File: src/rtl/wb_arbiter2_if.sv
// wb_arbiter2_if: bundle of both master-side Wishbone ports and the shared
// downstream bus of wb_arbiter2.
// Modports: slave = the arbiter's view; master = the environment's view
// (both requesters plus the downstream interconnect).
interface wb_arbiter2_if #(
    parameter int DATA_WIDTH = 16,
    parameter int ADDR_WIDTH = 32
);
    // m0: CPU core
    logic [DATA_WIDTH-1:0]   m0_dat_i;
    logic [DATA_WIDTH-1:0]   m0_dat_o;
    logic [ADDR_WIDTH-1:0]   m0_adr_i;
    logic [DATA_WIDTH/8-1:0] m0_sel_i;
    logic                    m0_we_i;
    logic                    m0_cyc_i;
    logic                    m0_stb_i;
    logic                    m0_ack_o;
    logic                    m0_err_o;
    // m1: gdb target
    logic [DATA_WIDTH-1:0]   m1_dat_i;
    logic [DATA_WIDTH-1:0]   m1_dat_o;
    logic [ADDR_WIDTH-1:0]   m1_adr_i;
    logic [DATA_WIDTH/8-1:0] m1_sel_i;
    logic                    m1_we_i;
    logic                    m1_cyc_i;
    logic                    m1_stb_i;
    logic                    m1_ack_o;
    logic                    m1_err_o;
    // shared bus toward the interconnect
    logic [DATA_WIDTH-1:0]   s_dat_o;
    logic [ADDR_WIDTH-1:0]   s_adr_o;
    logic [DATA_WIDTH/8-1:0] s_sel_o;
    logic                    s_we_o;
    logic                    s_cyc_o;
    logic                    s_stb_o;
    logic [DATA_WIDTH-1:0]   s_dat_i;
    logic                    s_ack_i;

    modport slave (
        input  m0_dat_i, m0_adr_i, m0_sel_i, m0_we_i, m0_cyc_i, m0_stb_i,
        output m0_dat_o, m0_ack_o, m0_err_o,
        input  m1_dat_i, m1_adr_i, m1_sel_i, m1_we_i, m1_cyc_i, m1_stb_i,
        output m1_dat_o, m1_ack_o, m1_err_o,
        output s_dat_o, s_adr_o, s_sel_o, s_we_o, s_cyc_o, s_stb_o,
        input  s_dat_i, s_ack_i
    );

    modport master (
        output m0_dat_i, m0_adr_i, m0_sel_i, m0_we_i, m0_cyc_i, m0_stb_i,
        input  m0_dat_o, m0_ack_o, m0_err_o,
        output m1_dat_i, m1_adr_i, m1_sel_i, m1_we_i, m1_cyc_i, m1_stb_i,
        input  m1_dat_o, m1_ack_o, m1_err_o,
        input  s_dat_o, s_adr_o, s_sel_o, s_we_o, s_cyc_o, s_stb_o,
        output s_dat_i, s_ack_i
    );
endinterface

File: src/rtl/wb_arbiter2.sv
// wb_arbiter2: two-master Wishbone arbiter (m0 = CPU core, m1 = gdb target)
// onto one shared bus; round-robin on ties, grant locked for the whole cyc_i.
// Latency: 1 cycle from cyc_i in IDLE to s_cyc_o; bus mux, ack and read data
// are combinational. Backpressure: a master waits on its strobe until s_ack_i;
// with macro WB_ARB_TIMEOUT_EN defined, TIMEOUT_CYCLES stalled strobe cycles
// abort the cycle with a one-cycle err pulse.
// Ports: clk_i, rst_i (asynchronous, active-high), bus (wb_arbiter2_if.slave)
// carrying m0_*/m1_* master ports and the s_* shared-bus ports.
module wb_arbiter2 #(
    parameter int DATA_WIDTH     = 16,
    parameter int ADDR_WIDTH     = 32,
    parameter int TIMEOUT_CYCLES = 255
) (
    input  logic         clk_i,
    input  logic         rst_i,
    wb_arbiter2_if.slave bus
);
    localparam int SEL_WIDTH = DATA_WIDTH / 8;

    typedef enum logic [1:0] {
        IDLE   = 2'd0,
        GRANT0 = 2'd1,
        GRANT1 = 2'd2
    } state_t;

    state_t state;
    logic   last_m1;    // 1: m1 was served last, so m0 wins the next tie
    logic   gnt0;
    logic   gnt1;
    logic   req0;
    logic   req1;
    logic   abort;

    logic [ADDR_WIDTH-1:0] s_adr;
    logic [DATA_WIDTH-1:0] s_dat;
    logic [SEL_WIDTH-1:0]  s_sel;
    logic                  s_we;
    logic                  s_cyc;
    logic                  s_stb;

    assign gnt0 = (state == GRANT0);
    assign gnt1 = (state == GRANT1);

`ifdef WB_ARB_TIMEOUT_EN
    localparam logic [7:0] STALL_LIMIT = 8'(TIMEOUT_CYCLES);

    logic [7:0] stall_cnt;
    logic [1:0] blocked;
    logic       stalled;

    // A master that was aborted may not compete until it has let go of cyc_i.
    assign req0    = bus.m0_cyc_i & ~blocked[0];
    assign req1    = bus.m1_cyc_i & ~blocked[1];
    assign stalled = (gnt0 | gnt1) & s_stb & ~bus.s_ack_i;
    // An ack in the same cycle as the limit wins over the abort.
    assign abort   = (gnt0 | gnt1) & (stall_cnt == STALL_LIMIT) & ~bus.s_ack_i;
`else
    assign req0  = bus.m0_cyc_i;
    assign req1  = bus.m1_cyc_i;
    assign abort = 1'b0;
`endif

    // Marks an out-of-range TIMEOUT_CYCLES in the elaborated hierarchy.
    if (TIMEOUT_CYCLES < 2 || TIMEOUT_CYCLES > 255) begin : g_timeout_out_of_range
    end

    always_ff @(posedge clk_i or posedge rst_i) begin
        if (rst_i) begin
            state   <= IDLE;
            last_m1 <= 1'b1;
`ifdef WB_ARB_TIMEOUT_EN
            stall_cnt <= 8'd0;
            blocked   <= 2'b00;
`endif
        end else begin
`ifdef WB_ARB_TIMEOUT_EN
            if (!bus.m0_cyc_i) blocked[0] <= 1'b0;
            if (!bus.m1_cyc_i) blocked[1] <= 1'b0;
            // s_cyc low covers IDLE and the cycle a grant is released or
            // handed over, so every new grant starts from zero.
            if (!s_cyc || bus.s_ack_i) begin
                stall_cnt <= 8'd0;
            end else if (stalled && stall_cnt != STALL_LIMIT) begin
                stall_cnt <= stall_cnt + 8'd1;
            end
`endif
            case (state)
                IDLE: begin
                    if (req0 && (!req1 || last_m1)) begin
                        state   <= GRANT0;
                        last_m1 <= 1'b0;
                    end else if (req1) begin
                        state   <= GRANT1;
                        last_m1 <= 1'b1;
                    end
                end
                GRANT0: begin
                    if (abort) begin
                        state <= IDLE;
`ifdef WB_ARB_TIMEOUT_EN
                        blocked[0] <= 1'b1;
`endif
                    end else if (!bus.m0_cyc_i) begin
                        // Hand over directly when the other master waits.
                        if (req1) begin
                            state   <= GRANT1;
                            last_m1 <= 1'b1;
                        end else begin
                            state <= IDLE;
                        end
                    end
                end
                GRANT1: begin
                    if (abort) begin
                        state <= IDLE;
`ifdef WB_ARB_TIMEOUT_EN
                        blocked[1] <= 1'b1;
`endif
                    end else if (!bus.m1_cyc_i) begin
                        if (req0) begin
                            state   <= GRANT0;
                            last_m1 <= 1'b0;
                        end else begin
                            state <= IDLE;
                        end
                    end
                end
                default: state <= IDLE;
            endcase
        end
    end

    // Shared-bus mux: follows the granted master, all zero in IDLE so a reset
    // drops cyc/stb within the same cycle.
    always_comb begin
        s_adr = '0;
        s_dat = '0;
        s_sel = '0;
        s_we  = 1'b0;
        s_cyc = 1'b0;
        s_stb = 1'b0;
        case (state)
            GRANT0: begin
                s_adr = bus.m0_adr_i;
                s_dat = bus.m0_dat_i;
                s_sel = bus.m0_sel_i;
                s_we  = bus.m0_we_i;
                s_cyc = bus.m0_cyc_i;
                s_stb = bus.m0_stb_i;
            end
            GRANT1: begin
                s_adr = bus.m1_adr_i;
                s_dat = bus.m1_dat_i;
                s_sel = bus.m1_sel_i;
                s_we  = bus.m1_we_i;
                s_cyc = bus.m1_cyc_i;
                s_stb = bus.m1_stb_i;
            end
            default: ;
        endcase
    end

    assign bus.s_adr_o = s_adr;
    assign bus.s_dat_o = s_dat;
    assign bus.s_sel_o = s_sel;
    assign bus.s_we_o  = s_we;
    assign bus.s_cyc_o = s_cyc;
    assign bus.s_stb_o = s_stb;

    assign bus.m0_dat_o = bus.s_dat_i;
    assign bus.m1_dat_o = bus.s_dat_i;
    assign bus.m0_ack_o = bus.s_ack_i & gnt0;
    assign bus.m1_ack_o = bus.s_ack_i & gnt1;
    assign bus.m0_err_o = abort & gnt0;
    assign bus.m1_err_o = abort & gnt1;
endmodule

File: src/flat_wrapper.sv
// flat-port wrapper written by rule: the top's interface ports become plain ports
module wb_arbiter2_flat 
#(
    parameter int DATA_WIDTH     = 16,
    parameter int ADDR_WIDTH     = 32,
    parameter int TIMEOUT_CYCLES = 255
)
  (clk_i, rst_i, bus_m0_dat_i, bus_m0_adr_i, bus_m0_sel_i, bus_m0_we_i, bus_m0_cyc_i, bus_m0_stb_i, bus_m0_dat_o, bus_m0_ack_o, bus_m0_err_o, bus_m1_dat_i, bus_m1_adr_i, bus_m1_sel_i, bus_m1_we_i, bus_m1_cyc_i, bus_m1_stb_i, bus_m1_dat_o, bus_m1_ack_o, bus_m1_err_o, bus_s_dat_o, bus_s_adr_o, bus_s_sel_o, bus_s_we_o, bus_s_cyc_o, bus_s_stb_o, bus_s_dat_i, bus_s_ack_i);
  wb_arbiter2_if #(.DATA_WIDTH(DATA_WIDTH), .ADDR_WIDTH(ADDR_WIDTH)) bus_i ();
  input  logic clk_i;
  input  logic rst_i;
  input wire logic [$bits(bus_i.m0_dat_i)-1:0] bus_m0_dat_i;
  input wire logic [$bits(bus_i.m0_adr_i)-1:0] bus_m0_adr_i;
  input wire logic [$bits(bus_i.m0_sel_i)-1:0] bus_m0_sel_i;
  input wire logic [$bits(bus_i.m0_we_i)-1:0] bus_m0_we_i;
  input wire logic [$bits(bus_i.m0_cyc_i)-1:0] bus_m0_cyc_i;
  input wire logic [$bits(bus_i.m0_stb_i)-1:0] bus_m0_stb_i;
  output wire logic [$bits(bus_i.m0_dat_o)-1:0] bus_m0_dat_o;
  output wire logic [$bits(bus_i.m0_ack_o)-1:0] bus_m0_ack_o;
  output wire logic [$bits(bus_i.m0_err_o)-1:0] bus_m0_err_o;
  input wire logic [$bits(bus_i.m1_dat_i)-1:0] bus_m1_dat_i;
  input wire logic [$bits(bus_i.m1_adr_i)-1:0] bus_m1_adr_i;
  input wire logic [$bits(bus_i.m1_sel_i)-1:0] bus_m1_sel_i;
  input wire logic [$bits(bus_i.m1_we_i)-1:0] bus_m1_we_i;
  input wire logic [$bits(bus_i.m1_cyc_i)-1:0] bus_m1_cyc_i;
  input wire logic [$bits(bus_i.m1_stb_i)-1:0] bus_m1_stb_i;
  output wire logic [$bits(bus_i.m1_dat_o)-1:0] bus_m1_dat_o;
  output wire logic [$bits(bus_i.m1_ack_o)-1:0] bus_m1_ack_o;
  output wire logic [$bits(bus_i.m1_err_o)-1:0] bus_m1_err_o;
  output wire logic [$bits(bus_i.s_dat_o)-1:0] bus_s_dat_o;
  output wire logic [$bits(bus_i.s_adr_o)-1:0] bus_s_adr_o;
  output wire logic [$bits(bus_i.s_sel_o)-1:0] bus_s_sel_o;
  output wire logic [$bits(bus_i.s_we_o)-1:0] bus_s_we_o;
  output wire logic [$bits(bus_i.s_cyc_o)-1:0] bus_s_cyc_o;
  output wire logic [$bits(bus_i.s_stb_o)-1:0] bus_s_stb_o;
  input wire logic [$bits(bus_i.s_dat_i)-1:0] bus_s_dat_i;
  input wire logic [$bits(bus_i.s_ack_i)-1:0] bus_s_ack_i;
  assign bus_i.m0_dat_i = bus_m0_dat_i;
  assign bus_i.m0_adr_i = bus_m0_adr_i;
  assign bus_i.m0_sel_i = bus_m0_sel_i;
  assign bus_i.m0_we_i = bus_m0_we_i;
  assign bus_i.m0_cyc_i = bus_m0_cyc_i;
  assign bus_i.m0_stb_i = bus_m0_stb_i;
  assign bus_m0_dat_o = bus_i.m0_dat_o;
  assign bus_m0_ack_o = bus_i.m0_ack_o;
  assign bus_m0_err_o = bus_i.m0_err_o;
  assign bus_i.m1_dat_i = bus_m1_dat_i;
  assign bus_i.m1_adr_i = bus_m1_adr_i;
  assign bus_i.m1_sel_i = bus_m1_sel_i;
  assign bus_i.m1_we_i = bus_m1_we_i;
  assign bus_i.m1_cyc_i = bus_m1_cyc_i;
  assign bus_i.m1_stb_i = bus_m1_stb_i;
  assign bus_m1_dat_o = bus_i.m1_dat_o;
  assign bus_m1_ack_o = bus_i.m1_ack_o;
  assign bus_m1_err_o = bus_i.m1_err_o;
  assign bus_s_dat_o = bus_i.s_dat_o;
  assign bus_s_adr_o = bus_i.s_adr_o;
  assign bus_s_sel_o = bus_i.s_sel_o;
  assign bus_s_we_o = bus_i.s_we_o;
  assign bus_s_cyc_o = bus_i.s_cyc_o;
  assign bus_s_stb_o = bus_i.s_stb_o;
  assign bus_i.s_dat_i = bus_s_dat_i;
  assign bus_i.s_ack_i = bus_s_ack_i;
  wb_arbiter2 #(.DATA_WIDTH(DATA_WIDTH), .ADDR_WIDTH(ADDR_WIDTH), .TIMEOUT_CYCLES(TIMEOUT_CYCLES)) u_core (.clk_i(clk_i), .rst_i(rst_i), .bus(bus_i));
endmodule
File: config.mk
export PLATFORM = ihp-sg13g2
export DESIGN_NAME = wb_arbiter2_flat
export DESIGN_NICKNAME = d
export VERILOG_FILES = /design/src/rtl/wb_arbiter2_if.sv /design/src/rtl/wb_arbiter2.sv /design/src/flat_wrapper.sv
export SDC_FILE = /design/constraint.sdc
export NUM_CORES = 1
export LEC_CHECK = 0
export BUFFER_PORTS_ARGS = -buffer_cell sg13g2_buf_1
export CORE_MARGIN = 25
export CORE_UTILIZATION = 29
export CTS_CLUSTER_SIZE = 7
export DETAILED_ROUTE_END_ITERATION = 8
export PLACE_DENSITY_LB_ADDON = 0.2
export SLEW_MARGIN = 20
export SYNTH_ARGS = -nofsm -noshare
export SYNTH_HDL_FRONTEND = slang
export SYNTH_SLANG_ARGS = --single-unit
File: constraint.sdc
create_clock -name clk_i -period 0.9 [get_ports clk_i]
set_clock_uncertainty 0.1 [all_clocks]
set_input_delay 0 -clock clk_i [delete_from_list [all_inputs] [get_ports clk_i]]
set_output_delay 0 -clock clk_i [all_outputs]
set_load 0.01 [all_outputs]
File: ihp-sg13g2_excerpts/config.mk
# Excerpt of ihp-sg13g2/config.mk
# A value set with ?= is a default, which the design's own settings replace.
export DONT_USE_CELLS += \
sg13g2_lgcp_1 \
sg13g2_sighold \
sg13g2_slgcp_1 \
sg13g2_dfrbp_2
export IO_PLACER_V ?= Metal2
export IO_PLACER_H ?= Metal3
export CORE_MARGIN ?= 17.5
export PLACE_DENSITY ?= 0.65
export MIN_ROUTING_LAYER    ?= Metal2
export MAX_ROUTING_LAYER    ?= Metal5
File: ihp-sg13g2_excerpts/tech.lef
# Excerpt of ihp-sg13g2/lef/sg13g2_tech.lef
LAYER Metal1
  TYPE ROUTING ;
  DIRECTION HORIZONTAL ;
  PITCH 0.42 ;
  WIDTH 0.16 ;
END Metal1
LAYER Metal2
  TYPE ROUTING ;
  DIRECTION VERTICAL ;
  PITCH 0.48 ;
  WIDTH 0.20 ;
END Metal2
LAYER Metal3
  TYPE ROUTING ;
  DIRECTION HORIZONTAL ;
  PITCH 0.42 ;
  WIDTH 0.20 ;
END Metal3
LAYER Metal4
  TYPE ROUTING ;
  DIRECTION VERTICAL ;
  PITCH 0.48 ;
  WIDTH 0.20 ;
END Metal4
LAYER Metal5
  TYPE ROUTING ;
  DIRECTION HORIZONTAL ;
  PITCH 0.42 ;
  WIDTH 0.20 ;
END Metal5
# Excerpt of ihp-sg13g2/lef/sg13g2_stdcell.lef
SITE CoreSite
  CLASS CORE ;
  SIZE 0.48 BY 3.78 ;
END CoreSite
File: ihp-sg13g2_excerpts/setRC.tcl
# Excerpt of ihp-sg13g2/setRC.tcl
# kohm/um and pF/um, for estimates until the routed wires are extracted.
set_layer_rc -layer Metal2 -resistance 2.53519E-03 -capacitance 1.69121E-04
set_layer_rc -layer Metal3 -resistance 1.54329E-03 -capacitance 1.82832E-04
set_layer_rc -layer Metal4 -resistance 6.31424E-04 -capacitance 1.66454E-04
set_layer_rc -layer Metal5 -resistance 6.84051E-04 -capacitance 8.57431E-05
set_wire_rc -signal -resistance 2.07259E-03 -capacitance 1.73072E-04
set_wire_rc -clock -resistance 2.48603E-03 -capacitance 1.44812E-04
File: ihp-sg13g2_excerpts/cells.lib
/* Parts of the Liberty data used for synthesis and timing (excerpt, values as in the source). It
   holds, for a selection of cell families, the type with the most total area after synthesis (run
   1). It also covers part of the worst setup path after layout (run 1). Some of that path's arcs
   have their delay table, with only the index points near the path's slews and loads. Of an arc's
   conditions, only those that set its delay on the path are kept. Everything else is left out. */
/* ihp-sg13g2/lib/sg13g2_stdcell_typ_1p20V_25C.lib */
library (sg13g2_stdcell_typ_1p20V_25C) {
  delay_model : table_lookup;
  capacitive_load_unit (1,pf);
  leakage_power_unit : "1pW";
  time_unit : "1ns";
  voltage_unit : "1V";
  input_threshold_pct_fall : 50;
  input_threshold_pct_rise : 50;
  nom_temperature : 25;
  nom_voltage : 1.2;
  output_threshold_pct_fall : 50;
  output_threshold_pct_rise : 50;
  slew_lower_threshold_pct_fall : 20;
  slew_lower_threshold_pct_rise : 20;
  slew_upper_threshold_pct_fall : 80;
  slew_upper_threshold_pct_rise : 80;
  operating_conditions (sg13g2_stdcell_typ_1p20V_25C) {
    process : 1;
    temperature : 25;
    voltage : 1.2;
  }
  lu_table_template (TIMING_DELAY_7x7ds1) {
    variable_1 : input_net_transition;
    variable_2 : total_output_net_capacitance;
  }
  cell (sg13g2_a22oi_1) {
    area : 10.8486;
    cell_leakage_power : 138.865;
    pin (Y) {
      direction : "output";
      function : "!((A1*A2)+(B1*B2))";
      timing () {
        related_pin : "A2";
        timing_sense : negative_unate;
        timing_type : combinational;
        when : "(A1 * B1)";
        cell_fall (TIMING_DELAY_7x7ds1) {
          index_1 ("0.0186, 0.0966");
          index_2 ("0.001, 0.0234, 0.039");
          values ( \
            "0.0483823, 0.143352, 0.207556", \
            "0.0785711, 0.180684, 0.24529" \
          );
        }
      }
    }
    pin (A1) {
      direction : "input";
      capacitance : 0.00310361;
    }
    pin (A2) {
      direction : "input";
      capacitance : 0.00309569;
    }
    pin (B1) {
      direction : "input";
      capacitance : 0.00303787;
    }
    pin (B2) {
      direction : "input";
      capacitance : 0.00301539;
    }
  }
  cell (sg13g2_buf_1) {
    area : 7.2576;
    cell_leakage_power : 110.317;
    pin (X) {
      direction : "output";
      function : "A";
    }
    pin (A) {
      direction : "input";
      capacitance : 0.00226339;
    }
  }
  cell (sg13g2_buf_2) {
    area : 9.072;
    pin (X) {
      direction : "output";
      function : "A";
      timing () {
        related_pin : "A";
        timing_sense : positive_unate;
        timing_type : combinational;
        cell_rise (TIMING_DELAY_7x7ds1) {
          index_1 ("0.0186, 0.0966, 0.174");
          index_2 ("0.001, 0.0468");
          values ( \
            "0.0560683, 0.126202", \
            "0.0935084, 0.164723", \
            "0.117733, 0.190429" \
          );
        }
      }
    }
    pin (A) {
      direction : "input";
      capacitance : 0.00261926;
    }
  }
  cell (sg13g2_dfrbpq_1) {
    area : 48.9888;
    cell_leakage_power : 510.516;
    pin (Q) {
      direction : "output";
      function : "IQ";
    }
    pin (CLK) {
      direction : "input";
      capacitance : 0.00276968;
    }
    pin (D) {
      direction : "input";
      capacitance : 0.00141962;
    }
    pin (RESET_B) {
      direction : "input";
      capacitance : 0.00508666;
    }
    ff (IQ,IQN) {
      clear : "RESET_B'";
      clocked_on : "CLK";
      next_state : "D";
    }
  }
  cell (sg13g2_dfrbpq_2) {
    area : 50.8032;
    pin (Q) {
      direction : "output";
      function : "IQ";
      timing () {
        related_pin : "CLK";
        timing_sense : non_unate;
        timing_type : rising_edge;
        cell_fall (TIMING_DELAY_7x7ds1) {
          index_1 ("0.0186, 0.0966");
          index_2 ("0.001, 0.0468, 0.078");
          values ( \
            "0.166796, 0.229169, 0.264228", \
            "0.204373, 0.266674, 0.301771" \
          );
        }
      }
    }
    pin (CLK) {
      direction : "input";
      capacitance : 0.00277906;
    }
    pin (D) {
      direction : "input";
      capacitance : 0.00142328;
    }
    pin (RESET_B) {
      direction : "input";
      capacitance : 0.00513072;
    }
    ff (IQ,IQN) {
      clear : "RESET_B'";
      clocked_on : "CLK";
      next_state : "D";
    }
  }
  cell (sg13g2_inv_1) {
    area : 5.4432;
    cell_leakage_power : 63.0032;
    pin (Y) {
      direction : "output";
      function : "!(A)";
    }
    pin (A) {
      direction : "input";
      capacitance : 0.00286745;
    }
  }
  cell (sg13g2_nor2b_2) {
    area : 12.7008;
    pin (Y) {
      direction : "output";
      function : "!(A+!B_N)";
      timing () {
        related_pin : "A";
        timing_sense : negative_unate;
        timing_type : combinational;
        cell_rise (TIMING_DELAY_7x7ds1) {
          index_1 ("0.0186, 0.0966");
          index_2 ("0.001, 0.0468");
          values ( \
            "0.0307219, 0.166918", \
            "0.0513053, 0.202243" \
          );
        }
      }
    }
    pin (A) {
      direction : "input";
      capacitance : 0.00567165;
    }
    pin (B_N) {
      direction : "input";
      capacitance : 0.00268047;
    }
  }
}
After elaboration in Yosys (flattened, before gate mapping) --
Cells that the tools add are included. W data, S select, Z words.
Storage, ports and cells: latch bits 0, memories kept 0, register bits 3, bits of input ports 125, word-level logic and storage cells 36, memory bits (read-only) 0, RAM bits 0, output and inout port bits 89
Cells by class: equal/unequal tests 6, muxes and demuxes 19, shift-type cells 0, divide/modulo/power cells 0, $mul 0, reductions and logical operators 7, $add $sub $neg 0, order comparisons 0, bitwise gates (word level) 2
Operators with widths (number):
- $pmux W32 S2 | 1
- $pmux W16 S2 | 1
- $mux W2 | 5
- $mux W1 | 6
- $ne A2 B2 Y1 const B | 3
- $pmux W1 S2 | 3
- $pmux W2 S3 | 1
- $pmux W2 S2 | 1
- $reduce_and A4 Y1 | 1
- $ne A3 B2 Y1 const B | 1
- $pmux W1 S3 | 1
- $reduce_and A3 Y1 | 1
- $reduce_bool A3 Y1 | 1
- $and A1 B1 Y1 | 2
- $eq A2 B1 Y1 const B | 1
- $eq A2 B2 Y1 const B | 1
- $logic_not A2 Y1 | 1
- $logic_and A1 B1 Y1 | 1
- $logic_not A1 Y1 | 1
- $logic_or A1 B1 Y1 | 1

Logic depth before layout (Yosys ltp) --
Gate-level depths: netlist (run 1).
depth in word-level cells 5, mapped depth 5, mapped depth without buffers 3

Least setup slack after synthesis (run 1) --
No wires, ideal clock.
path kind reg2out, start reg u_core.state[1], end out bus_s_adr_o[0], path slack 0.159 ns, cell stages (with the launch flop) 6, arrival 0.641 ns, buffers on the path 2, cells stage by stage dfrbpq_1 > nor2b_2 > buf_8 > buf_16 > a22oi_1 > inv_1
Between the ends: word-level cells in the longest chain between the ends 2
RTL lines:
- start: declaration | line wb_arbiter2.sv:26 | state_t state;
- start signal: assignment | line wb_arbiter2.sv:69 | state <= IDLE;
- start signal: assignment | line wb_arbiter2.sv:90 | state <= GRANT0;
- start signal: assignment | line wb_arbiter2.sv:93 | state <= GRANT1;
- $eq A2 B2 Y1 / $eq A2 B1 Y1 (equally long branches) | line wb_arbiter2.sv:142 | case (state)
- $pmux W32 S2 (*) | line wb_arbiter2.sv:142
- end: declaration | line flat_wrapper.sv:31 | output wire logic [$bits(bus_i.s_adr_o)-1:0] bus_s_adr_o;
Every way passes the cells marked *; elsewhere a longest branch is shown, timed or not.

Worst setup path after layout (run 1) --
start reg u_core.state[1], end out bus_s_adr_o[14]
The elaborated chain is that of the path after synthesis.

Cells and area after synthesis (run 1), for the excerpt's cell types --
Instances and area:
- a22oi_1 | number 56, area 607.5 µm²
- inv_1 | number 58, area 315.7 µm²
- buf_1 | number 34, area 246.8 µm²
- dfrbpq_1 | number 3, area 147.0 µm²
- nor2b_2 | number 2, area 25.4 µm²
- other types (9) | number 22, area 479.0 µm²
- all cells | number 175, area 1821.4 µm²

Cell delays on the worst setup path of the routed design (run 1) --
Loads are pin plus wire capacitance. Wire resistance can move a delay away from a plain table lookup.
Launch: path kind reg2out, clock arrival at the launching flip-flop 0.1522 ns
Arcs:
- dfrbpq_2 | arc CLK to Q, transitions rise to fall, input wire delay 0.0000 ns, input transition 0.0264 ns, fanout 3, load capacitance 0.0102 pF, cell delay 0.1830 ns, arrival at the output 0.3353 ns
- buf_1 | arc A to X, transitions fall to fall, input wire delay 0.0001 ns, input transition 0.0293 ns, fanout 1, load capacitance 0.0084 pF, cell delay 0.0755 ns, arrival at the output 0.4109 ns
- nor2b_2 | arc A to Y, transitions fall to rise, input wire delay 0.0001 ns, input transition 0.0352 ns, fanout 4, load capacitance 0.0205 pF, cell delay 0.0942 ns, arrival at the output 0.5053 ns
- buf_8 | arc A to X, transitions rise to rise, input wire delay 0.0002 ns, input transition 0.1003 ns, fanout 7, load capacitance 0.0884 pF, cell delay 0.1286 ns, arrival at the output 0.6341 ns
- buf_8 | arc A to X, transitions rise to rise, input wire delay 0.0016 ns, input transition 0.0576 ns, fanout 5, load capacitance 0.0239 pF, cell delay 0.0837 ns, arrival at the output 0.7194 ns
- a22oi_1 | arc A2 to Y, transitions rise to fall, input wire delay 0.0005 ns, input transition 0.0266 ns, fanout 1, load capacitance 0.0085 pF, cell delay 0.0834 ns, arrival at the output 0.8032 ns
- inv_1 | arc A to Y, transitions fall to rise, input wire delay 0.0001 ns, input transition 0.0756 ns, fanout 1, load capacitance 0.0040 pF, cell delay 0.0456 ns, arrival at the output 0.8489 ns
- buf_2 | arc A to X, transitions rise to rise, input wire delay 0.0000 ns, input transition 0.0351 ns, fanout 1, load capacitance 0.0149 pF, cell delay 0.0852 ns, arrival at the output 0.9342 ns
At the end point: arrival 0.9344 ns, data required time 0.8000 ns, path slack -0.1344 ns

==> results.txt, run 1 <==
In the routed design, unresolved DRC markers number 0. The area share of the largest cell type after synthesis came out at 0.334. Of all nets on the critical path, the largest fanout is 7. The number of instances in the synthesized netlist is 175. After routing the design area is 0.00343 mm².

The routed layout has 1720 vias. The proportion of power drawn by combinational gates is 0.761. The classification of the worst-slack hold path is primary input to output pin. The reg-to-reg startpoint is u_core.state[1]. The clock net in this run drives a total of 3 sinks. In this run the critical register-to-register path is captured at u_core.state[1].

The net switching component of the power is 625 µW. In the final timing run, aggregate negative setup slack is -5.01 ns. The maximum level of the CTS H-tree came out at 1. Of the total synthesized cell area, the portion taken by XOR and XNOR cells is 0. The nature of the critical path endpoint is an output pin.

The weighted congestion at the end of routability-driven global placement came out at 0.601. The hold path startpoint is bus_m1_adr_i[27]. The vertical extent of the die is 129 µm. 0 antenna diodes ended up in the layout. The proportion of synthesized chip area in sequential cells is 0.0807. The post-route minimum period came out at 1.03 ns.

The TritonCTS clock tree is done. The pin count of the biggest net entering global routing came out at 9. The number of DRC violations after detailed-routing iteration 0 is 116. Of the cells placed in the final design, the portion with a size suffix greater than 1 is 0.254. Pin placement for this block handled 214 I/O pins.

Leaving out fill and tap cells, the most frequent cell in the layout is sg13g2_buf_1. The clock insertion delay at the later pin of the skew report is 0.15 ns. Summing every instance area after synthesis gives 0.00182 mm². Summed over all layers, the global routing overflow is 0.

The average via count per standard cell is 5.01. The number of tap cells inserted is 0. The run finished, with violations left. The area of the placeable core is 0.00595 mm². The portion of synthesized area spent on multiplexers is 0. The routed length on Metal2 came out at 5220 µm. For this run, the number of Yosys warnings is 1.

The final reports fail on negative setup slack. The initial core utilization came out at 0.306. The sequential cell fraction of total power is 0.135.

The post-synthesis cell type count came out at 14. The number of pins exceeding their max-slew limit in the final report came to 0. The logic depth of the worst register-to-register path is 4. After legalization and detailed placement, the total HPWL measured 8180 µm. The wire length after detailed routing came out at 10400 µm. The post-detailed-route wirelength per cell is 30.4 µm. The switching power as a share of total power is 0.377. The maximum ir drop on the vdd rail is 8750 µV. The count of final hold-check violations came to 0. Dividing the final minimum period by the clock period gives 1.15. The path with the worst hold slack has its endpoint at bus_s_adr_o[27]. STA classifies the critical path startpoint as a flop. The area reported by Yosys stat came out at 0.00182 mm². The wire length of the first global-routing pass is 13800 µm. The die width is 129 µm.

By area, the combinational part of the netlist is dominated by buffers and inverters. In the post-route analysis, the smallest setup slack over all paths is -0.134 ns. After synthesis, the cell types taking the most area are sg13g2_a22oi_1, sg13g2_inv_1, sg13g2_buf_1.

The register-to-register path setup slack came out at 0.15 ns. Detailed routing placed a total of 286 µm of wire on Metal4. The die footprint came out at 0.0167 mm². CTS placed an instance of sg13g2_buf_4 at the clock tree root. The number of antenna violations at the first check in global routing is 0.

The iteration count of the initial detailed-routing pass is 4. The compound-gate portion of the synthesized area is 0.344. The worst setup path is of the flop to output pin kind.

The static leakage is 191 nW. Summed over all instances, the cell type with the most area after synthesis is sg13g2_a22oi_1. Across the run, the number of max-cap violations was 0. The area growth from synthesis to layout is 88.3%. The final setup violation count came out at 55. The mean area per synthesized cell is 10.4 µm².

The number of global-route vias before repair came to 1697. The count of nets left with antenna violations after detail routing came out at 0. The number of flip-flops and latches in the synthesized netlist is 3. After clock tree synthesis, the clock-pin slew on the worst setup and hold paths is 0.03 ns. The simple-gate area share of the yosys netlist came out at 0.0478. The floorplan has 20 rows. The aggregate global-route resource usage came out at 0.0789. The final worst hold slack is 0.112 ns. The port buffer count is 163. The number of cells on the worst hold path is 4. The top cell types in the final layout, fill and taps aside, are sg13g2_buf_1, sg13g2_buf_2, sg13g2_inv_1. Measured against its own limit, the worst slew margin works out to 0.947.

The worst endpoint data arrival time came out at 0.93 ns. For this design the ratio of total power to cell area is 482 mW/mm². The number of clock buffers added by TritonCTS is 3. The number of max-fanout violations in the final report is 0. The share of total power dissipated in the clock network is 0.104. Setup repair after global routing could not meet its margin everywhere. At the pin with the least slew margin, the transition time is 0.134 ns. Wire segments on Metal3 add up to 4930 µm in the final route. For this run, the post-layout net count is 469. The maximum clock rate is 0.967 GHz. The internal power of the cells totals 1.03 mW. In this run the deepest clock path goes through 2 buffers. The placed standard-cell area is 0.00263 mm². STA puts the critical path data required time at 0.80 ns.
critical path: stages, from the launching register on:
cell,delay [ns]
sg13g2_dfrbpq_2,0.18
sg13g2_buf_1,0.08
sg13g2_nor2b_2,0.09
sg13g2_buf_8,0.13
sg13g2_buf_8,0.08
sg13g2_a22oi_1,0.08
sg13g2_inv_1,0.05
sg13g2_buf_2,0.09
state kept, by name, summed over array words and instances (netlist names):
| register | cells |
|---|---|
| u_core.last_m1 | 1 |
| u_core.state | 2 |
metal layers:
metal / GRT usage / share of wire / vias to the layer above
Metal4: 0.00199 / 0.027 / 0
Metal3: 0.131 / 0.47 / 55
Metal2: 0.190 / 0.50 / 792
Metal1: - / - / 873
Metal5: 0 / 0 / -
metrics by stage:
stage / setup slack (ns) / instances / utilization / total power [mW]
after floorplan: 0.159 / 176 / - / 0.891
after global placement: -0.00702 / 315 / 0.441 / 1.11
after detailed placement: -0.0206 / 315 / 0.441 / 1.11
after CTS: -0.117 / 343 / 0.573 / 1.64
after global routing: -0.197 / 343 / 0.577 / 1.78
final: -0.134 / 343 / 0.577 / 1.66
worst max path at each step:
stage	from	end
finish	u_core.state[1]	bus_s_adr_o[14]
global route	u_core.state[1]	bus_s_adr_o[14]
CTS	u_core.state[1]	bus_s_adr_o[5]
detailed placement	u_core.state[0]	bus_s_adr_o[15]
global placement	u_core.state[0]	bus_s_adr_o[9]
floorplan	u_core.state[1]	bus_s_adr_o[0]
repair_timing:
item / 4_1_cts / 5_1_grt
endpoints found under the hold margin: 38 / 0
pin swaps: 46 / 12
cloned: 0 / 0
endpoints found under the setup margin: 55 / 55
hold buffers: 19 / 0
setup buffers: 5 / 1
resized for setup: 87 / 2
final cells by class:
| type | count | area (µm²) |
|---|---|---|
| tie | 2 | 14.5 |
| multi-input combinational | 67 | 715 |
| timing repair buffer | 209 | 2190 |
| clock inverter | 1 | 5.44 |
| sequential | 3 | 151 |
| inverter | 58 | 316 |
| fill | 347 | 2520 |
| clock buffer | 3 | 43.5 |
power by group through the flow:
stage | Sequential, mW | Combinational, mW | Clock (mW)
6_report | 0.224 | 1.26 | 0.172
5_1_grt | 0.225 | 1.36 | 0.193
4_1_cts | 0.224 | 1.24 | 0.178
3_5_place_dp | 0.223 | 0.885 | 0
3_3_place_gp | 0.223 | 0.888 | 0
2_1_floorplan | 0.223 | 0.668 | 0
cells in the mapped netlist:
cell type,number
sg13g2_inv_1,58
sg13g2_a21oi_1,2
sg13g2_buf_8,7
sg13g2_nand2b_1,1
sg13g2_dfrbpq_1,3
sg13g2_nor2b_1,1
sg13g2_buf_16,5
sg13g2_a22oi_1,56
sg13g2_nor2b_2,2
sg13g2_buf_1,34
sg13g2_tielo,1
sg13g2_and2_1,2
sg13g2_nor2_1,2
sg13g2_or2_2,1
kinds of logic after synthesis:
family	after synthesis
AO/OA/AOI/OAI	58
AND/OR/NAND/NOR	9
other	1
flip-flops	3
buffers and inverters	104
Note: power is estimated with default switching activity, not from simulation.
==> run 2, diff against run 1 <==
--- a/config.mk
+++ b/config.mk
@@ -5,12 +5,14 @@
 export SDC_FILE = /design/constraint.sdc
 export NUM_CORES = 1
 export LEC_CHECK = 0
+export ABC_AREA = 1
 export BUFFER_PORTS_ARGS = -buffer_cell sg13g2_buf_1
 export CORE_MARGIN = 25
-export CORE_UTILIZATION = 29
+export CORE_UTILIZATION = 31
 export CTS_CLUSTER_SIZE = 7
 export DETAILED_ROUTE_END_ITERATION = 8
 export PLACE_DENSITY_LB_ADDON = 0.2
+export SETUP_SLACK_MARGIN = 0.15
 export SLEW_MARGIN = 20
 export SYNTH_ARGS = -nofsm -noshare
 export SYNTH_HDL_FRONTEND = slang
==> results.txt, run 2 <==
The ratio of final minimum period to clock period came out at 1.14 (was 1.15). The routed via count came out at 1902 (was 1720). Commonest non-fill, non-tap cells in the layout: sg13g2_buf_1, sg13g2_inv_1, sg13g2_buf_2 (was sg13g2_buf_1, sg13g2_buf_2, sg13g2_inv_1). The port buffer count came out at 163 (unchanged). The count of nets left with antenna violations after detail routing came to 0 (unchanged). The count of final hold-check violations is 0 (unchanged). The final setup violation count came out at 57 (was 55).

The routed length on Metal2 is 6540 µm (was 5220 µm). The initial core utilization came out at 0.320 (was 0.306). The number of flip-flops and latches in the synthesized netlist is 3 (unchanged).

The count of warnings emitted by yosys is 1 (unchanged). The library cell contributing the largest single delay on the critical path was sg13g2_dfrbpq_2 (unchanged). The summed area of non-filler cells in the final layout came out at 0.00393 mm² (was 0.00343 mm²). The clock root buffer is sg13g2_buf_4 (unchanged). The weighted congestion at the end of routability-driven global placement is 0.598 (was 0.601).

The category of cells accounting for the largest share of critical-path delay is buffers and inverters (unchanged). The area growth from synthesis to layout came to 93.4% (was 88.3%). The most frequent standard cell in the layout excluding fill and tap cells is sg13g2_buf_1 (unchanged). The top-level port count is 214 (unchanged). The mean area per synthesized cell is 8.37 µm² (was 10.4 µm²). The number of pins exceeding their max-slew limit in the final report was 0 (unchanged). The number of tap cells inserted is 0 (unchanged). The worst relative slew slack came to 0.946 (was 0.947). The worst slack at placement was 0.00399 ns (was -0.0206 ns). The average via count per standard cell came out at 4.52 (was 5.01).

The highest cell delay on the worst timing path is 0.19 ns (was 0.18 ns). The Metal2 track demand over resource came out at 0.220 (was 0.190). The post-layout net count is 547 (was 469). The cell type with the largest total area after synthesis was sg13g2_o21ai_1 (was sg13g2_a22oi_1). The clock slew at the register clock pins of the worst setup and hold paths is 0.03 ns (about the same).

The maximum ir drop on the vdd rail is 13300 µV (was 8750 µV). The most used cell along the critical path is sg13g2_buf_2 (was sg13g2_buf_8). The register-to-register path setup slack came out at -0.04 ns (was 0.15 ns). The total power divided by cell area is 965 mW/mm² (was 482 mW/mm²). The row count came to 21 (was 20). The maximum fanout count along the critical path came out at 7 (unchanged). The total power after layout came out at 3.80 mW (was 1.66 mW). The number of antenna violations at the first check in global routing came out at 0 (unchanged). The total length of routed Metal4 wires is 229 µm (was 286 µm). The path type of the worst setup path is flop to output pin (unchanged).

The worst setup slack after layout is -0.128 ns (was -0.134 ns). The register bank with the most flops is u_core.state (unchanged). The most utilized layer in the global route result was Metal2 (unchanged). The nature of the critical path endpoint is an output pin (unchanged). The iteration count of the initial detailed-routing pass is 4 (unchanged). The buffer and inverter count on the worst path came to 4 (was 5). Leading cell types by total area after synthesis: sg13g2_o21ai_1, sg13g2_nand2_1, sg13g2_inv_1 (was sg13g2_a22oi_1, sg13g2_inv_1, sg13g2_buf_1). The vertical extent of the die is 131 µm (was 129 µm).

Crit path cell chain: inv_4 -> nand2_2 -> buf_8 -> buf_2 -> o21ai_1 -> buf_2 (was buf_1 -> nor2b_2 -> buf_8 -> buf_8 -> a22oi_1 -> inv_1 -> buf_2). The critical path data required time was 0.80 ns (about the same). The count of clock tree sinks was 3 (unchanged).

The type of element launching the critical path is a flop (unchanged). Status: complete, but fails checks (unchanged). The number of max-cap violations is 0 (unchanged). The post-synthesis cell type count is 17 (was 14). The fill cell total of the finished layout is 425 (was 347). Largest registers in the final layout: u_core.state x2, u_core.last_m1 x1 (unchanged). The worst endpoint data arrival time is 0.93 ns (about the same). RSZ-0062 raised after global routing: true (unchanged).

The die width came to 131 µm (was 129 µm). The maximum clock rate was 0.973 GHz (was 0.967 GHz). The area of the placeable core came to 0.00636 mm² (was 0.00595 mm²). The core occupancy in the finished layout came to 0.618 (was 0.577). The TritonCTS clock tree is done (unchanged). The buffer depth of the longest clock path came out at 2 (unchanged). The number of global-route vias before repair came out at 1898 (was 1697).

The post-detailed-route wirelength per cell came to 25.9 µm (was 30.4 µm). The placed standard-cell area is 0.00302 mm² (was 0.00263 mm²). The wire length after detailed routing is 10900 µm (was 10400 µm). The count of antenna diodes in the layout came out at 0 (unchanged). The combined area of the multi-input logic cells is 0.00116 mm² (was 715 µm²). The register area is 151 µm² (unchanged). The share of final-layout standard cells stronger than drive strength 1 is 0.257 (was 0.254). Top post-synthesis cells by count: sg13g2_nand2_1, sg13g2_inv_1, sg13g2_o21ai_1 (was sg13g2_inv_1, sg13g2_a22oi_1, sg13g2_buf_1). The number of max-fanout violations in the final report is 0 (unchanged). The total instance count after detailed placement is 381 (was 315). The proportion of synthesized chip area in sequential cells was 0.0723 (was 0.0807). The die footprint is 0.0172 mm² (was 0.0167 mm²). The leading register cell type out of synthesis is sg13g2_dfrbpq_1 (unchanged). The maximum level of the CTS H-tree is 1 (unchanged). The mapped cell area came to 0.00203 mm² (was 0.00182 mm²). The total clock buffers created by CTS is 3 (unchanged). The transition time at the pin with the least slew margin is 0.135 ns (was 0.134 ns). Failing checks: negative setup slack (unchanged). The remaining global-route overflow is 0 (unchanged). The area share of the largest cell type after synthesis came out at 0.236 (was 0.334).

The pin count of the biggest net entering global routing came out at 9 (unchanged). The final cell count without fillers came out at 421 (was 343). The aggregate global-route resource usage is 0.0788 (was 0.0789). The flip-flop count of the largest register after layout was 2 (unchanged). The post-DP HPWL is 8390 µm (was 8180 µm).

The static leakage is 174 nW (was 191 nW). The number of instances in the synthesized netlist came out at 243 (was 175). The wire length of the first global-routing pass is 14700 µm (was 13800 µm). The cell with the most instances after synthesis is sg13g2_nand2_1 (was sg13g2_inv_1). The routing usage on Metal4 came to 0 (was 0.00199). The post-route minimum period was 1.03 ns (about the same). The clock insertion delay at the later pin of the skew report came to 0.15 ns (about the same). The number of DRC violations after detailed-routing iteration 0 came out at 97 (was 116). The classification of the worst-slack hold path was primary input to flop (was primary input to output pin).

The Metal3 wire length is 4120 µm (was 4930 µm). The Metal3 track demand over resource came out at 0.109 (was 0.131). The number of remaining DRC errors came out at 0 (unchanged).
[run 2: kinds of logic (layout without fill, tap and decap cells)]
kind of cell	count (synthesis)	count (layout)	synth area share
AOI/OAI and AO/OA	56	56	0.251
buffers and inverters	107	284	0.391
DFF	3	3	0.0723
other	1	2	0.00357
and+or+nand+nor	76	76	0.283
[run 2: tightest hold or removal path, stage by stage]
cell            delay [ns]
sg13g2_buf_1          0.08
sg13g2_nand3_1        0.06
sg13g2_nand2_1        0.06
sg13g2_nand3_1        0.05
sg13g2_nand2_1        0.04
[run 2: repair_timing]
item,CTS,global route
gates resized for setup,89,13
pin swaps,5,4
cloned,0,0
hold buffers,17,0
setup buffers,17,2
setup endpoints to repair,58,58
hold endpoints to repair,35,0
[run 2: cell type report]
type,count,share of cell area
inverter,61,0.0858
clock inverter,1,0.00138
timing repair buffer,219,0.566
tie,2,0.00369
sequential,3,0.0383
multi-input combinational,132,0.294
clock buffer,3,0.0111
[run 2: per-layer routing]
metal   up-vias  share of wire
Metal5        -              0
Metal1     1042              -
Metal2      820           0.60
Metal4        0          0.021
Metal3       40           0.38
[run 2: final timing paths]
check,start,end,cells after the start
worst max-delay path,u_core.state[1],bus_s_dat_o[2],6
worst min-delay path,bus_m1_cyc_i,u_core.state[1],5
worst max register to register,u_core.state[1],u_core.state[0],8
worst min register to register,u_core.last_m1,u_core.last_m1,2
max in group asynchronous,rst_i,u_core.state[0],3
min in group asynchronous,rst_i,u_core.state[1],3
[run 2: metrics by stage]
step                setup TNS, ns  hold slack, ns
finish                      -3.77          0.0670
global route                -7.09          0.0934
CTS                         -3.64          0.0572
detailed placement              0         -0.0999
global placement                0         -0.0999
floorplan                       0         -0.0331
[run 2: power by group]
part           total, mW  switching (mW)  internal, mW
logic               3.31            1.57          1.74
clock network      0.172          0.0477         0.124
registers          0.313          0.0368         0.277
==> run 3, diff against run 2 <==
--- a/config.mk
+++ b/config.mk
@@ -8,10 +8,11 @@
 export ABC_AREA = 1
 export BUFFER_PORTS_ARGS = -buffer_cell sg13g2_buf_1
 export CORE_MARGIN = 25
-export CORE_UTILIZATION = 31
+export CORE_UTILIZATION = 32
+export CTS_BUF_LIST = sg13g2_buf_8
 export CTS_CLUSTER_SIZE = 7
 export DETAILED_ROUTE_END_ITERATION = 8
-export PLACE_DENSITY_LB_ADDON = 0.2
+export PLACE_DENSITY = 0.84
 export SETUP_SLACK_MARGIN = 0.15
 export SLEW_MARGIN = 20
 export SYNTH_ARGS = -nofsm -noshare
==> results.txt, run 3 (same netlist as run 2, synthesis figures left out) <==
RSZ-0062 raised after global routing: true (unchanged). The vertical extent of the die is 130 µm (was 131 µm). Failing checks: negative setup slack (unchanged). The number of tap cells inserted came out at 0 (unchanged). The path type of the worst setup path was flop to output pin (unchanged). The share of final-layout standard cells stronger than drive strength 1 came out at 0.304 (was 0.257). The worst relative slew slack was 0.942 (was 0.946).

The average via count per standard cell came out at 4.67 (was 4.52). The ratio of final minimum period to clock period was 1.05 (was 1.14). The area of the placeable core came out at 0.00599 mm² (was 0.00636 mm²). The worst setup slack after layout was -0.0465 ns (was -0.128 ns).

The count of nets left with antenna violations after detail routing is 0 (unchanged). The register bank with the most flops was u_core.state (unchanged). The number of pins exceeding their max-slew limit in the final report came to 0 (unchanged). The classification of the worst-slack hold path was primary input to async pin (was primary input to flop). The post-detailed-route wirelength per cell is 27.1 µm (was 25.9 µm). The most frequent standard cell in the layout excluding fill and tap cells is sg13g2_buf_1 (unchanged). The port buffer count is 163 (unchanged).

The pin count of the biggest net entering global routing is 9 (unchanged). The number of antenna violations at the first check in global routing came out at 0 (unchanged). The maximum ir drop on the vdd rail came to 13600 µV (was 13300 µV). The placed standard-cell area came out at 0.00302 mm² (about the same).

The post-layout net count is 540 (was 547). The count of final hold-check violations is 0 (unchanged). The Metal3 wire length was 4620 µm (was 4120 µm). The flip-flop count of the largest register after layout is 2 (unchanged). The type of element launching the critical path is a flop (unchanged). The maximum level of the CTS H-tree came out at 1 (unchanged). The logic depth of the worst register-to-register path came out at 8 (unchanged). The routed length on Metal2 came to 6420 µm (was 6540 µm). The total clock buffers created by CTS is 3 (unchanged). Largest registers in the final layout: u_core.state x2, u_core.last_m1 x1 (unchanged). The total power divided by cell area was 1020 mW/mm² (was 965 mW/mm²). The core occupancy in the finished layout is 0.675 (was 0.618). The nature of the critical path endpoint was an output pin (unchanged). The routed via count is 1935 (was 1902).

The number of DRC violations after detailed-routing iteration 0 is 96 (was 97). The number of global-route vias before repair is 1912 (was 1898). The aggregate global-route resource usage came out at 0.0826 (was 0.0788). The number of max-fanout violations in the final report came out at 0 (unchanged).

The count of antenna diodes in the layout was 0 (unchanged). Commonest non-fill, non-tap cells in the layout: sg13g2_buf_1, sg13g2_inv_1, sg13g2_buf_2 (unchanged). The number of remaining DRC errors came out at 0 (unchanged). The TritonCTS clock tree is done (unchanged). The reg-to-reg startpoint is u_core.state[1] (unchanged). The wire length after detailed routing is 11200 µm (was 10900 µm).

The remaining global-route overflow came out at 0 (unchanged). The clock root buffer is sg13g2_buf_8 (was sg13g2_buf_4). The iteration count of the initial detailed-routing pass is 4 (unchanged).

The area growth from synthesis to layout came out at 98.8% (was 93.4%). The number of max-cap violations came out at 0 (unchanged). The total length of routed Metal4 wires came out at 183 µm (was 229 µm). The post-route minimum period is 0.946 ns (was 1.03 ns). The critical path data required time came out at 0.80 ns (about the same). The top-level port count is 214 (unchanged). The transition time at the pin with the least slew margin came out at 0.146 ns (was 0.135 ns).

The final setup violation count came out at 51 (was 57). The count of clock tree sinks came out at 3 (unchanged). The clock insertion delay at the later pin of the skew report is 0.12 ns (was 0.15 ns).

The maximum clock rate is 1.06 GHz (was 0.973 GHz). The initial core utilization came to 0.340 (was 0.320). The row count is 20 (was 21).

The die footprint is 0.0168 mm² (was 0.0172 mm²). The buffer depth of the longest clock path came out at 2 (unchanged). Status: complete, but fails checks (unchanged). The worst endpoint data arrival time is 0.85 ns (was 0.93 ns). The weighted congestion at the end of routability-driven global placement is 0.604 (was 0.598). The wire length of the first global-routing pass is 15000 µm (was 14700 µm). The static leakage came to 163 nW (was 174 nW). The clock slew at the register clock pins of the worst setup and hold paths is 0.02 ns (was 0.03 ns).

The maximum fanout count along the critical path is 7 (unchanged). The summed area of non-filler cells in the final layout is 0.00404 mm² (was 0.00393 mm²). The register-to-register path setup slack came out at -0.01 ns (was -0.04 ns). The post-DP HPWL came out at 8440 µm (was 8390 µm).

The endpoint of the worst-slack reg-to-reg timing path was u_core.last_m1 (was u_core.state[0]). The die width is 130 µm (was 131 µm).
-- run 3: where the power goes --
part / switching (mW) / internal [mW] / total (mW)
Sequential: 0.0367 / 0.277 / 0.314
Clock: 0.0653 / 0.247 / 0.312
Combinational: 1.65 / 1.87 / 3.52
-- run 3: timing repair --
action | CTS | global route
hold endpoints to repair | 32 | 0
hold buffers | 16 | 0
gates resized for setup | 111 | 23
setup buffers | 8 | 2
setup endpoints to repair | 57 | 58
pin swaps | 8 | 6
-- run 3: per-stage QoR --
stage / instances / hold WS [ns] / setup slack (ns) / setup TNS (ns) / power, mW
floorplan: 244 / -0.0331 / 0.146 / 0 / 1.75
global route: 414 / 0.0368 / -0.106 / -3.83 / 4.39
detailed placement: 384 / -0.0999 / 0.00872 / 0 / 2.52
finish: 414 / 0.0321 / -0.0465 / -1.27 / 4.14
CTS: 412 / 0.0285 / -0.0332 / -0.921 / 3.81
global placement: 384 / -0.0999 / 0.0371 / 0 / 2.48
-- run 3: worst max-delay path: stages (launching register included) --
cell,delay (ns)
sg13g2_dfrbpq_2,0.19
sg13g2_inv_4,0.03
sg13g2_nor2_2,0.09
sg13g2_buf_8,0.11
sg13g2_buf_16,0.08
sg13g2_nand2_2,0.04
sg13g2_o21ai_1,0.05
sg13g2_buf_2,0.12
-- run 3: cell type report --
cell class / count / area [µm²]
timing repair buffer: 212 / 2240
sequential: 3 / 151
clock inverter: 1 / 5.44
clock buffer: 3 / 70.8
multi-input combinational: 132 / 1220
tie: 2 / 14.5
fill: 323 / 1940
inverter: 61 / 337
-- run 3: worst max-delay path by stage --
| stage | from | to | slack [ns] | depth (start not counted) |
|---|---|---|---|---|
| after floorplan | u_core.state[1] | u_core.last_m1 | 0.15 | 7 |
| after global placement | u_core.state[1] | bus_s_adr_o[24] | 0.04 | 7 |
| after detailed placement | u_core.state[1] | bus_s_adr_o[10] | 0.009 | 7 |
| after CTS | u_core.state[1] | bus_s_adr_o[19] | -0.03 | 7 |
| after global routing | u_core.state[1] | bus_s_adr_o[21] | -0.11 | 7 |
| final | u_core.state[1] | bus_s_dat_o[4] | -0.05 | 7 |
-- run 3: layer usage --
metal   up-vias  global-route usage  part of all wire
Metal2      855               0.214              0.57
Metal5        -                   0           0.00045
Metal4        3                   0             0.016
Metal3       47               0.126              0.41
Metal1     1030                   -                 -
